File: src/rtl/counter_event_monitor.sv
// counter_event_monitor: flags wrap/match/jump on the upstream count and queues timestamped records (match needs COUNTER_EVENT_MONITOR_MATCH_EN).
// Latency: a record raised at edge k is at the head one cycle later when the queue was empty.
// Backpressure: valid/ready drain; a full queue with no pop discards the new record and sets sticky dropped.
module counter_event_monitor #(
   parameter int Size       = 5,
   parameter int StampWidth = 16,
   parameter int Depth      = 4,
   parameter int WrapWidth  = 8
) (
   input  logic                  clock,
   input  logic                  reset,
   input  logic [Size-1:0]       count,
   input  logic [Size-1:0]       compare,
   input  logic                  clear,
   output logic                  event_valid,
   input  logic                  event_ready,
   output logic [2:0]            event_flags,
   output logic [Size-1:0]       event_value,
   output logic [StampWidth-1:0] event_stamp,
   output logic [WrapWidth-1:0]  wrap_total,
   output logic                  dropped
);
   localparam int AddrWidth = $clog2(Depth);
   localparam logic [Size-1:0]       CountOne = Size'(1);
   localparam logic [StampWidth-1:0] StampOne = StampWidth'(1);
   localparam logic [WrapWidth-1:0]  WrapOne  = WrapWidth'(1);
   localparam logic [AddrWidth:0]    PtrOne   = (AddrWidth+1)'(1);

   typedef struct packed {
      logic [2:0]            flags;
      logic [Size-1:0]       value;
      logic [StampWidth-1:0] stamp;
   } rec_t;

   logic [StampWidth-1:0] stamp;
   logic [Size-1:0]       prev_count;
   logic                  prev_valid;
   logic                  wrap_det;
   logic                  jump_det;
   logic                  match_det;
   logic                  push_vld;
   rec_t                  push_dat;
   rec_t                  head_dat;

   rec_t                  mem [Depth];
   logic [AddrWidth:0]    wr_ptr;
   logic [AddrWidth:0]    rd_ptr;
   logic                  fifo_empty;
   logic                  fifo_full;
   logic                  pop;
   logic                  do_write;

   // prev_valid gates everything so the first edge after reset only primes prev_count.
   assign wrap_det = prev_valid && (prev_count == '1) && (count == '0);
   assign jump_det = prev_valid && (count != prev_count) && (count != prev_count + CountOne);

`ifdef COUNTER_EVENT_MONITOR_MATCH_EN
   assign match_det = prev_valid && (count == compare) && (count != prev_count);
`else
   logic unused_compare;
   assign unused_compare = ^compare;
   assign match_det      = 1'b0;
`endif

   always_comb begin
      push_dat       = '0;
      push_dat.flags = {jump_det, match_det, wrap_det};
      push_dat.value = count;
      push_dat.stamp = stamp;
      push_vld       = wrap_det || jump_det || match_det;
   end

   assign fifo_empty = (wr_ptr == rd_ptr);
   assign fifo_full  = (wr_ptr[AddrWidth] != rd_ptr[AddrWidth]) &&
                       (wr_ptr[AddrWidth-1:0] == rd_ptr[AddrWidth-1:0]);
   assign pop        = !fifo_empty && event_ready;
   // A pop frees the head slot at the same edge, so a full queue still accepts the push.
   assign do_write   = push_vld && (!fifo_full || pop);

   assign head_dat    = mem[rd_ptr[AddrWidth-1:0]];
   assign event_valid = !fifo_empty;
   assign event_flags = head_dat.flags;
   assign event_value = head_dat.value;
   assign event_stamp = head_dat.stamp;

   always_ff @(posedge clock or posedge reset) begin
      if (reset) begin
         stamp      <= '0;
         prev_count <= '0;
         prev_valid <= 1'b0;
         wr_ptr     <= '0;
         rd_ptr     <= '0;
         wrap_total <= '0;
         dropped    <= 1'b0;
         for (int i = 0; i < Depth; i++) begin
            mem[i] <= '0;
         end
      end else begin
         stamp      <= stamp + StampOne;
         prev_count <= count;
         prev_valid <= 1'b1;

         if (do_write) begin
            mem[wr_ptr[AddrWidth-1:0]] <= push_dat;
            wr_ptr                     <= wr_ptr + PtrOne;
         end
         if (pop) begin
            rd_ptr <= rd_ptr + PtrOne;
         end

         if (clear) begin
            wrap_total <= '0;
         end else if (wrap_det && (wrap_total != '1)) begin
            wrap_total <= wrap_total + WrapOne;
         end

         if (clear) begin
            dropped <= 1'b0;
         end else if (push_vld && !do_write) begin
            dropped <= 1'b1;
         end
      end
   end

endmodule

File: config.mk
export PLATFORM = ihp-sg13g2
export DESIGN_NAME = counter_event_monitor
export DESIGN_NICKNAME = d
export VERILOG_FILES = /design/src/rtl/counter_event_monitor.sv
export SDC_FILE = /design/constraint.sdc
export NUM_CORES = 1
export LEC_CHECK = 0
export ABC_AREA = 1
export BUFFER_PORTS_ARGS = -buffer_cell sg13g2_buf_2
export CAP_MARGIN = 20
export CELL_PAD_IN_SITES_DETAIL_PLACEMENT = 2
export CELL_PAD_IN_SITES_GLOBAL_PLACEMENT = 2
export CORE_MARGIN = 17
export CORE_UTILIZATION = 35
export CTS_CLUSTER_SIZE = 6
export DETAILED_ROUTE_END_ITERATION = 12
export HOLD_SLACK_MARGIN = 0.08
export MAX_ROUTING_LAYER = Metal4
export PLACE_DENSITY = 0.82
export SYNTH_ARGS = -nofsm -noshare
export SYNTH_HDL_FRONTEND = slang
export SYNTH_SLANG_ARGS = --single-unit
File: constraint.sdc
create_clock -name clock -period 3.2 [get_ports clock]
set_input_delay 0.32 -clock clock [delete_from_list [all_inputs] [get_ports clock]]
set_output_delay 0.32 -clock clock [all_outputs]
set_load 0.01 [all_outputs]
# ---- Yosys cells after proc, flatten, opt, wreduce, memory -nomap -nowiden
# Index checks and enable logic that the tools add are counted.
dict set report classes {
  addsub 5
  order_cmp 3
  eq_ne 7
  mux 10
  n_bitwise 2
  n_reduce_logical 18
}
# cell count
set op_table {}
lappend op_table {{bitwise mux 96 bit} 1}
lappend op_table {{two-way mux 24 bit} 3}
lappend op_table {{binary-select mux 24 bit (select 2 bit)} 1}
lappend op_table {{demux 24 bit (select 2 bit)} 1}
lappend op_table {{adder 16 x 1 -> 16 bit (second input constant)} 1}
lappend op_table {{two-way mux 8 bit} 2}
lappend op_table {{logical AND 1 bit} 10}
lappend op_table {{!= test 5 bit} 2}
lappend op_table {{adder 8 x 1 -> 8 bit (second input constant)} 1}
lappend op_table {{!= test 8 bit (second input constant)} 1}
lappend op_table {{adder 3 x 1 -> 3 bit (second input constant)} 2}
lappend op_table {{>= comparator 3 bit (second input constant)} 2}
lappend op_table {{inverter 2 -> 3 bit} 2}
lappend op_table {{adder 5 x 1 -> 5 bit (second input constant)} 1}
lappend op_table {{equality test 5 bit (second input constant)} 1}
lappend op_table {{zero test 5 bit} 1}
lappend op_table {{nonzero test 2 bit} 2}
lappend op_table {{equality test 3 bit} 1}
lappend op_table {{zero test 1 bit} 3}
lappend op_table {{less-than comparator 3 x 1 -> 1 bit (second input constant)} 1}
lappend op_table {{equality test 2 bit} 1}
lappend op_table {{logical OR 1 bit} 2}
lappend op_table {{two-way mux 1 bit} 2}
lappend op_table {{!= test 1 bit} 1}
dict set report word_totals {
  regBits 133
}

# ---- Depth between registers and ports, before layout
# Gate-level depths: netlist (run 1).
dict set report depth {
  word_depth 9
  mapped_depth 12
  mapped_depth_nobuf 11
}

# ---- Worst setup path before layout (run 1)
# No wires, ideal clock.
dict set report synth_timing {
  path_kind {register -> register}
  start {register stamp[1]}
  end {register stamp[15]}
  setup_ns 0.119
  arrival_ns 1.287
  path_slack_ns 1.794
  stages_incl_launch_ff 9
  path_buffers 0
  period_less_slack_ns 1.406
  path_cell_list {dfrbpq_1 > nand2_2 > nor3_2 > nand4_1 > nor3_2 > nand4_1 > nor3_2 > nand3_1 > nand2_1}
}
dict set report synth_between {
  elab_chain_cells 1
}
# item line_no
set synth_rtl {}
lappend synth_rtl {{start, declared} 35} ;# logic [StampWidth-1:0] stamp;
lappend synth_rtl {{start signal, assigned} 99} ;# stamp <= stamp + StampOne;
lappend synth_rtl {{adder 16 x 1 -> 16 bit} 99}
# No other way between the ends.
# A chain may end at the register's enable or synchronous reset.

# ---- Worst setup path in the final report (run 1)
dict set report layout_timing {
  start {input count[4]}
  end {register mem[33] (netlist bit)}
}
dict set report layout_between {
  elab_chain_cells 5
}
# item line_no
set layout_rtl {}
lappend layout_rtl {{start, declared} 12} ;# input logic [Size-1:0] count,
lappend layout_rtl {{!= test 5 bit} 55} ;# assign jump_det = prev_valid && (count != prev_count) && (count != prev_count + CountOne);
lappend layout_rtl {{logical AND 1 bit (2 in series)} 55}
lappend layout_rtl {{logical OR 1 bit *} 70} ;# push_vld = wrap_det || jump_det || match_det;
lappend layout_rtl {{logical AND 1 bit *} 78} ;# assign do_write = push_vld && (!fifo_full || pop);
lappend layout_rtl {{end signal, assigned by index} 104} ;# mem[wr_ptr[AddrWidth-1:0]] <= push_dat;
lappend layout_rtl {{end, declared} 45} ;# rec_t mem [Depth];
# Every way passes the cells marked *; elsewhere a longest branch is shown, timed or not.

==> flow_summary_export.csv, run 1 <==
group,metric,value,unit
finish,synthToLayoutAreaGrowth,20.4,%
sta,layout_setup_ws,0.815,ns
yosys,synth.avg_cell_area,16.3,sq um
placed_design,post-place-ws,0.870,ns
grt,antenna_found_initial,0,
yosys,synth_area_leaders,"dfrbpq_1 59%, nand2_1 14%, o21ai_1 8.7%",
critical_path,crit_chain,"dlygate4sd3_1 > buf_2 > inv_1 > nand3_1 > nor2_1 > and2_1 > inv_1 > nand2_1 > nand2_2 > nor3_2 > buf_1 > buf_1 > nand2_1 > nand2_1",
sta,hold_viol,0,
route,vias,4849,
sta,timing.fmax,419,MHz
grt,grt_pass1_wl,39.0,mm
yosys,synth_top_area_share,59.4,%
floorplanning,die_y,208,um
worst_hold_path,hold_path_class,"input pin to flop",
sta,slew_headroom,83.3,%
floorplanning,die-width,208,um
floorplanning,die_area,0.0434,sq mm
route,drt_first_pass_iters,4,
yosys,synth_area_leader_cell,"dfrbpq_1",
placed_design,gp_congestion,0.577,
yosys,ys.flop_type,"dfrbpq_1",
yosys,netlist_instances,651,
critical_path,worst_setup_path_start_kind,"input pin",
yosys,ys_top_cells_by_count,"203 x nand2_1, 129 x dfrbpq_1, 102 x o21ai_1",
yosys,syn_area,0.0106,sq mm
floorplanning,io_pins,48,
finish,finalNonFillerCells,777,
critical_path,cp_max_fo,8,
yosys,synth.most_common_cell,"nand2_1",
floorplanning,coreArea,0.0296,sq mm
critical_path,crit_buf_inv,6,
sta,fin_skew,0.00934,ns
job,cap_violations,0,
critical_path,slowest_delay,0.36,ns
clock_tree,cts_tree,"done",
grt,grt_max_degree,17,
yosys,synth_seq_cells,129,
power,ir_worst_vdd,18.2,mV
power,static-leakage-power,1110,nW
critical_path,path_delay_family,"buffers and inverters",
critical_path,required,3.45,ns
clock_tree,clock_path_buffers,3,
route,drcViolationCount,0,
clock_tree,cts_sinks,129,
clock_tree,post-cts-setup-buffers,0,
route,wl_per_cell,32.0,um
sta,setup_tns,0,ns
grt,grt_overflow_total,0,
power,power_density,471,mW/mm^2
status,status,"finished with violations",
finish,drive_above_1_share,13.1,%
route,wirelength,24.9,mm
sta,maxSlewViolCount,0,
route,postRouteAntennaNets,0,
route,drt_iter0_drc,241,
floorplanning,taps,0,
clock_tree,cts_max_level,5,
route,via_per_inst,6.24,
critical_path,crit_type,"input pin to flop",
status,violations,"max-fanout violations",
yosys,yosysSeqAreaShare,59.4,%
placed_design,hpwl,17.2,mm
clock_tree,cts_root_buffer,"buf_8",
yosys,synthesis.nets,665,
grt,grt_pass1_vias,5385,
critical_path,crit_path_end_kind,"flop",
sta,period_minus_slack,2.39,ns
yosys,ys_types,23,
placed_design,io_buffers,41,
floorplanning,fp-row-count,45,
critical_path,crit_top_cell,"nand2_1",
clock_tree,cts_buffers,49,
critical_path,cp_data_arrival_time,2.63,ns
sta,fin_crit_sh,74.5,%
sta,fanout_violations,1,
finish,fin_util,43.4,%
clock_tree,clkLatencyLatePin,0.37,ns
sta,finalSetupViolCount,0,
finish,n_antenna_cell,0,
finish,nets,792,
clock_tree,path_clk_slew,0.02,ns
critical_path,critPathSlowestCell,"dlygate4sd3_1",
sta,rsz0062_at_grt,"false",
placed_design,dp.cells,722,
floorplanning,start_util,36.0,%
grt,grt_util_all_layers,11.0,%
sta,whs,0.110,ns
sta,tightest_slew,0.418,ns
yosys,yosys_warnings,1,
-- flip-flops by register name, summed over array words and instances (netlist names) --
signal,cells
dropped,1
mem,92
prev_count,5
prev_valid,1
rd_ptr,3
stamp,16
wr_ptr,3
wrap_total,8
-- per-stage QoR --
stage / power [mW] / instance area (sq um)
floorplan: 3.43 / 10600
global placement: 3.89 / 11200
detailed placement: 3.96 / 11200
CTS: 6.08 / 12800
global route: 6.31 / 12800
finish: 6.04 / 12800
-- cell type report --
| cell class | instances | area [sq um] |
|---|---|---|
| Sequential cell | 129 | 6320 |
| Clock buffer | 49 | 1500 |
| Fill cell | 1904 | 16700 |
| Timing Repair Buffer | 112 | 938 |
| Clock inverter | 1 | 5.44 |
| Inverter | 40 | 221 |
| Tie cell | 2 | 14.5 |
| Multi-Input combinational cell | 444 | 3810 |
-- worst reg2reg max path, stage by stage (launching register included) --
cell      delay, ns
dfrbpq_1       0.20
nand2_1        0.10
nor2b_1        0.12
and2_1         0.14
and2_1         0.22
inv_1          0.18
nand2_1        0.15
nand2_2        0.12
nor3_2         0.29
buf_1          0.29
buf_1          0.20
nand2_1        0.08
nand2_1        0.04
-- per-layer routing --
metal / up-vias / wire, um / track usage (%)
Metal2: 2323 / 14700 / 21.3
Metal5: - / 0 / -
Metal3: 41 / 9830 / 11.3
Metal1: 2485 / - / -
Metal4: 0 / 289 / 0.164
-- final timing paths --
check / start / end / slack (ns) / cells after the start
max: count[4] / mem[33]$_DFFE_PP0P_ / 0.81 / 14
max reg2reg: prev_count[0]$_DFF_PP0_ / mem[33]$_DFFE_PP0P_ / 0.97 / 12
min reg2reg: dropped$_DFFE_PP0P_ / dropped$_DFFE_PP0P_ / 0.28 / 2
max in group asynchronous: reset / wrap_total[1]$_DFFE_PP0P_ / 1.97 / 6
min: clear / wrap_total[7]$_DFFE_PP0P_ / 0.11 / 2
min in group asynchronous: reset / mem[24]$_DFFE_PP0P_ / 0.28 / 2
-- report_power, final --
group	internal (mW)	total, mW	switching (mW)
Clock	1.48	2.08	0.597
Combinational	0.390	1.19	0.801
Sequential	2.64	2.77	0.131
Total	4.51	6.04	1.53
-- cell usage in the layout (no fill, tap or decap), drive strengths merged --
cell         instances
a22oi               23
xor2                 4
dlygate4sd3          5
nand4                5
buf                156
nor3                13
o21ai              102
tiehi                1
tielo                1
nand2b               3
and2                 6
nand2              205
inv                 41
and3                 1
dfrbpq             129
nor2                38
xnor2               19
nor2b                6
nand3               10
a21oi                9
-- timing repair --
action | in CTS | in global routing
hold buffers | 5 | 0
resized for setup | 0 | 0
endpoints found under the hold margin | 5 | 0
-- logic make-up after synthesis --
group / synth area share [%]
other: 0.136
AND/OR/NAND/NOR: 20.9
flip-flops: 59.4
XOR/XNOR: 3.14
buffers and inverters: 4.69
AO/OA/AOI/OAI: 11.8
Power figures use the tool's default switching activity.
==> inputs of run 2 (changes only) <==
PLACE_DENSITY = 0.85   (was 0.82)
clock period = 2.1 ns   (was 3.2 ns; I/O delays follow)
==> run 2 against run 1 <==
Via count is 4.0% higher; global-route usage is 0.43 points higher; register-to-register slack worse by 0.72 ns; sequential power is 53% higher; clock skew is 0.0042 ns lower; the flow still finishes with violations (max-fanout violations); die area stayed put; worst hold slack better by 0.17 ns; largest cell class unchanged; first-iteration DRC count is 7.1% lower; non-clock buffer count is 13 higher.
==> flow_summary_export.csv, run 2 (synthesis results as in run 1) <==
group,metric,value,unit
power,ir_worst_vdd,15.3,mV
placed_design,io_buffers,41,
power,p_sw,2.41,mW
critical_path,slowest_delay,0.29,ns
sta,slew_headroom,83.8,%
route,wl_per_cell,33.0,um
route,vias,5042,
critical_path,crit_buf_inv,4,
sta,period_minus_slack,1.93,ns
grt,grt_pass1_wl,40.3,mm
sta,rsz0062_at_grt,"false",
critical_path,cp_data_arrival_time,1.72,ns
finish,drive_above_1_share,13.5,%
sta,fin_crit_sh,92.0,%
finish,regMostFlops,"mem",
power,clockPowerShare,34.5,%
clock_tree,clock_path_buffers,3,
sta,fanout_violations,1,
critical_path,cp_max_fo,8,
power,internal_power,6.88,mW
route,drt_first_pass_iters,4,
job,cap_violations,0,
finish,largest_reg_flops,92,
critical_path,worst_setup_path_start_kind,"flop",
route,postRouteAntennaNets,0,
critical_path,path_delay_family,"buffers and inverters",
placed_design,gp_congestion,0.574,
critical_path,crit_path_end_kind,"output port",
grt,grt_overflow_total,0,
clock_tree,cts_tree,"done",
clock_tree,clkLatencyLatePin,0.37,ns
floorplanning,coreArea,0.0296,sq mm
floorplanning,die_y,208,um
power,power_density,718,mW/mm^2
clock_tree,cts_sinks,129,
sta,layout_setup_ws,0.169,ns
power,p_comb_share,19.9,%
worst_hold_path,hold_path_class,"flop to flop",
route,drt_iter0_drc,224,
critical_path,crit_top_cell,"buf_1",
critical_path,crit_type,"flop to output port",
sta,timing.fmax,518,MHz
route,drcViolationCount,0,
finish,top_regs,"mem x92, stamp x16, wrap_total x8",
power,static-leakage-power,1110,nW
clock_tree,path_clk_slew,0.02,ns
sta,whs,0.282,ns
clock_tree,cts_max_level,5,
critical_path,crit_chain,"nand2_1 > inv_1 > buf_1 > buf_1 > a22oi_1 > o21ai_1 > buf_2",
clock_tree,cts_root_buffer,"buf_8",
critical_path,required,1.89,ns
grt,grt_max_degree,17,
power,swShare,25.9,%
finish,fin_util,43.8,%
sta,finalSetupViolCount,0,
finish,nets,805,
clock_tree,cts_buffers,49,
status,status,"finished with violations",
sta,tightest_slew,0.405,ns
power,total_power,9.29,mW
sta,setup_tns,0,ns
status,violations,"max-fanout violations",
floorplanning,die-width,208,um
power,p_seq_share,45.7,%
sta,maxSlewViolCount,0,
critical_path,critPathSlowestCell,"dfrbpq_1",
floorplanning,io_pins,48,
grt,grt_util_all_layers,11.4,%
grt,antenna_found_initial,0,
floorplanning,start_util,36.0,%
floorplanning,die_area,0.0434,sq mm
placed_design,hpwl,18.1,mm
finish,final_cell_mix,"203 x nand2_1, 129 x dfrbpq_1, 102 x o21ai_1",
route,wirelength,26.1,mm
floorplanning,fp-row-count,45,
finish,synthToLayoutAreaGrowth,21.6,%
grt,grt_pass1_vias,5473,
floorplanning,taps,0,
route,via_per_inst,6.38,
finish,layout_commonest_cell,"nand2_1",
finish,n_antenna_cell,0,
sta,fin_skew,0.00511,ns
placed_design,post-place-ws,0.258,ns
sta,hold_viol,0,
==> run 2: cell types whose count changed in the layout (fill, tap and decap cells not counted), sizes merged <==
cell,change
buf,+10
dlygate4sd3,+3
==> run 2: routing by layer <==
metal / track usage, % / wire, um / vias to the layer above
Metal1: - / - / 2503
Metal2: 22.7 / 15100 / 2449
Metal3: 11.4 / 10200 / 90
Metal4: 0.113 / 777 / 0
Metal5: - / 0 / -
==> run 2: layout make-up <==
cell class / count / area (sq um)
inverters: 40 / 223
flip-flops and latches: 129 / 6320
clock inverters: 1 / 5.44
tie cells: 2 / 14.5
clock buffers: 49 / 1500
multi-input cells: 444 / 3810
repair buffers: 125 / 1070
fillers: 1890 / 16600
==> run 2: path summary, 6_finish.rpt <==
check	depth (start not counted)	startpoint	slack (ns)	end
hold / removal	2	dropped$_DFFE_PP0P_	0.28	dropped$_DFFE_PP0P_
setup / recovery	7	rd_ptr[0]$_DFFE_PP0P_	0.17	event_stamp[12]
hold reg to reg	2	dropped$_DFFE_PP0P_	0.28	dropped$_DFFE_PP0P_
setup reg to reg	10	prev_count[0]$_DFF_PP0_	0.25	mem[75]$_DFFE_PP0P_
min in group asynchronous	3	reset	0.46	stamp[3]$_DFF_PP0_
max in group asynchronous	6	reset	0.93	mem[10]$_DFFE_PP0P_
==> run 2: power groups by stage <==
stage                     registers (mW)  clock network (mW)  logic [mW]
final                               4.24                3.20        1.84
after global placement              4.22                   0        1.72
after floorplan                     4.16                   0        1.05
after global routing                4.27                3.34        2.07
after CTS                           4.24                3.22        1.88
after detailed placement            4.25                   0        1.82
==> run 2: worst reg2reg max path, stage delays in order (launching register included) <==
cell      delay, ns
dfrbpq_1       0.19
nand2_1        0.10
nor2b_1        0.13
and2_1         0.13
and2_1         0.12
inv_1          0.13
nand2_1        0.16
nand4_1        0.38
buf_2          0.23
nand2_1        0.09
nand2_1        0.07
==> run 2: metrics by stage <==
stage,instance area [sq um],std cells
CTS,12900,790
floorplan,10600,651
global route,12900,790
detailed placement,11300,732
global placement,11300,732
finish,12900,790
==> run 2: timing repair <==
| action | CTS | global route |
|---|---|---|
| resized for setup | 0 | 1 |
| setup endpoints to repair | 0 | 3 |
| hold buffers | 8 | 0 |
| setup buffers | 0 | 0 |
| hold endpoints to repair | 20 | 0 |
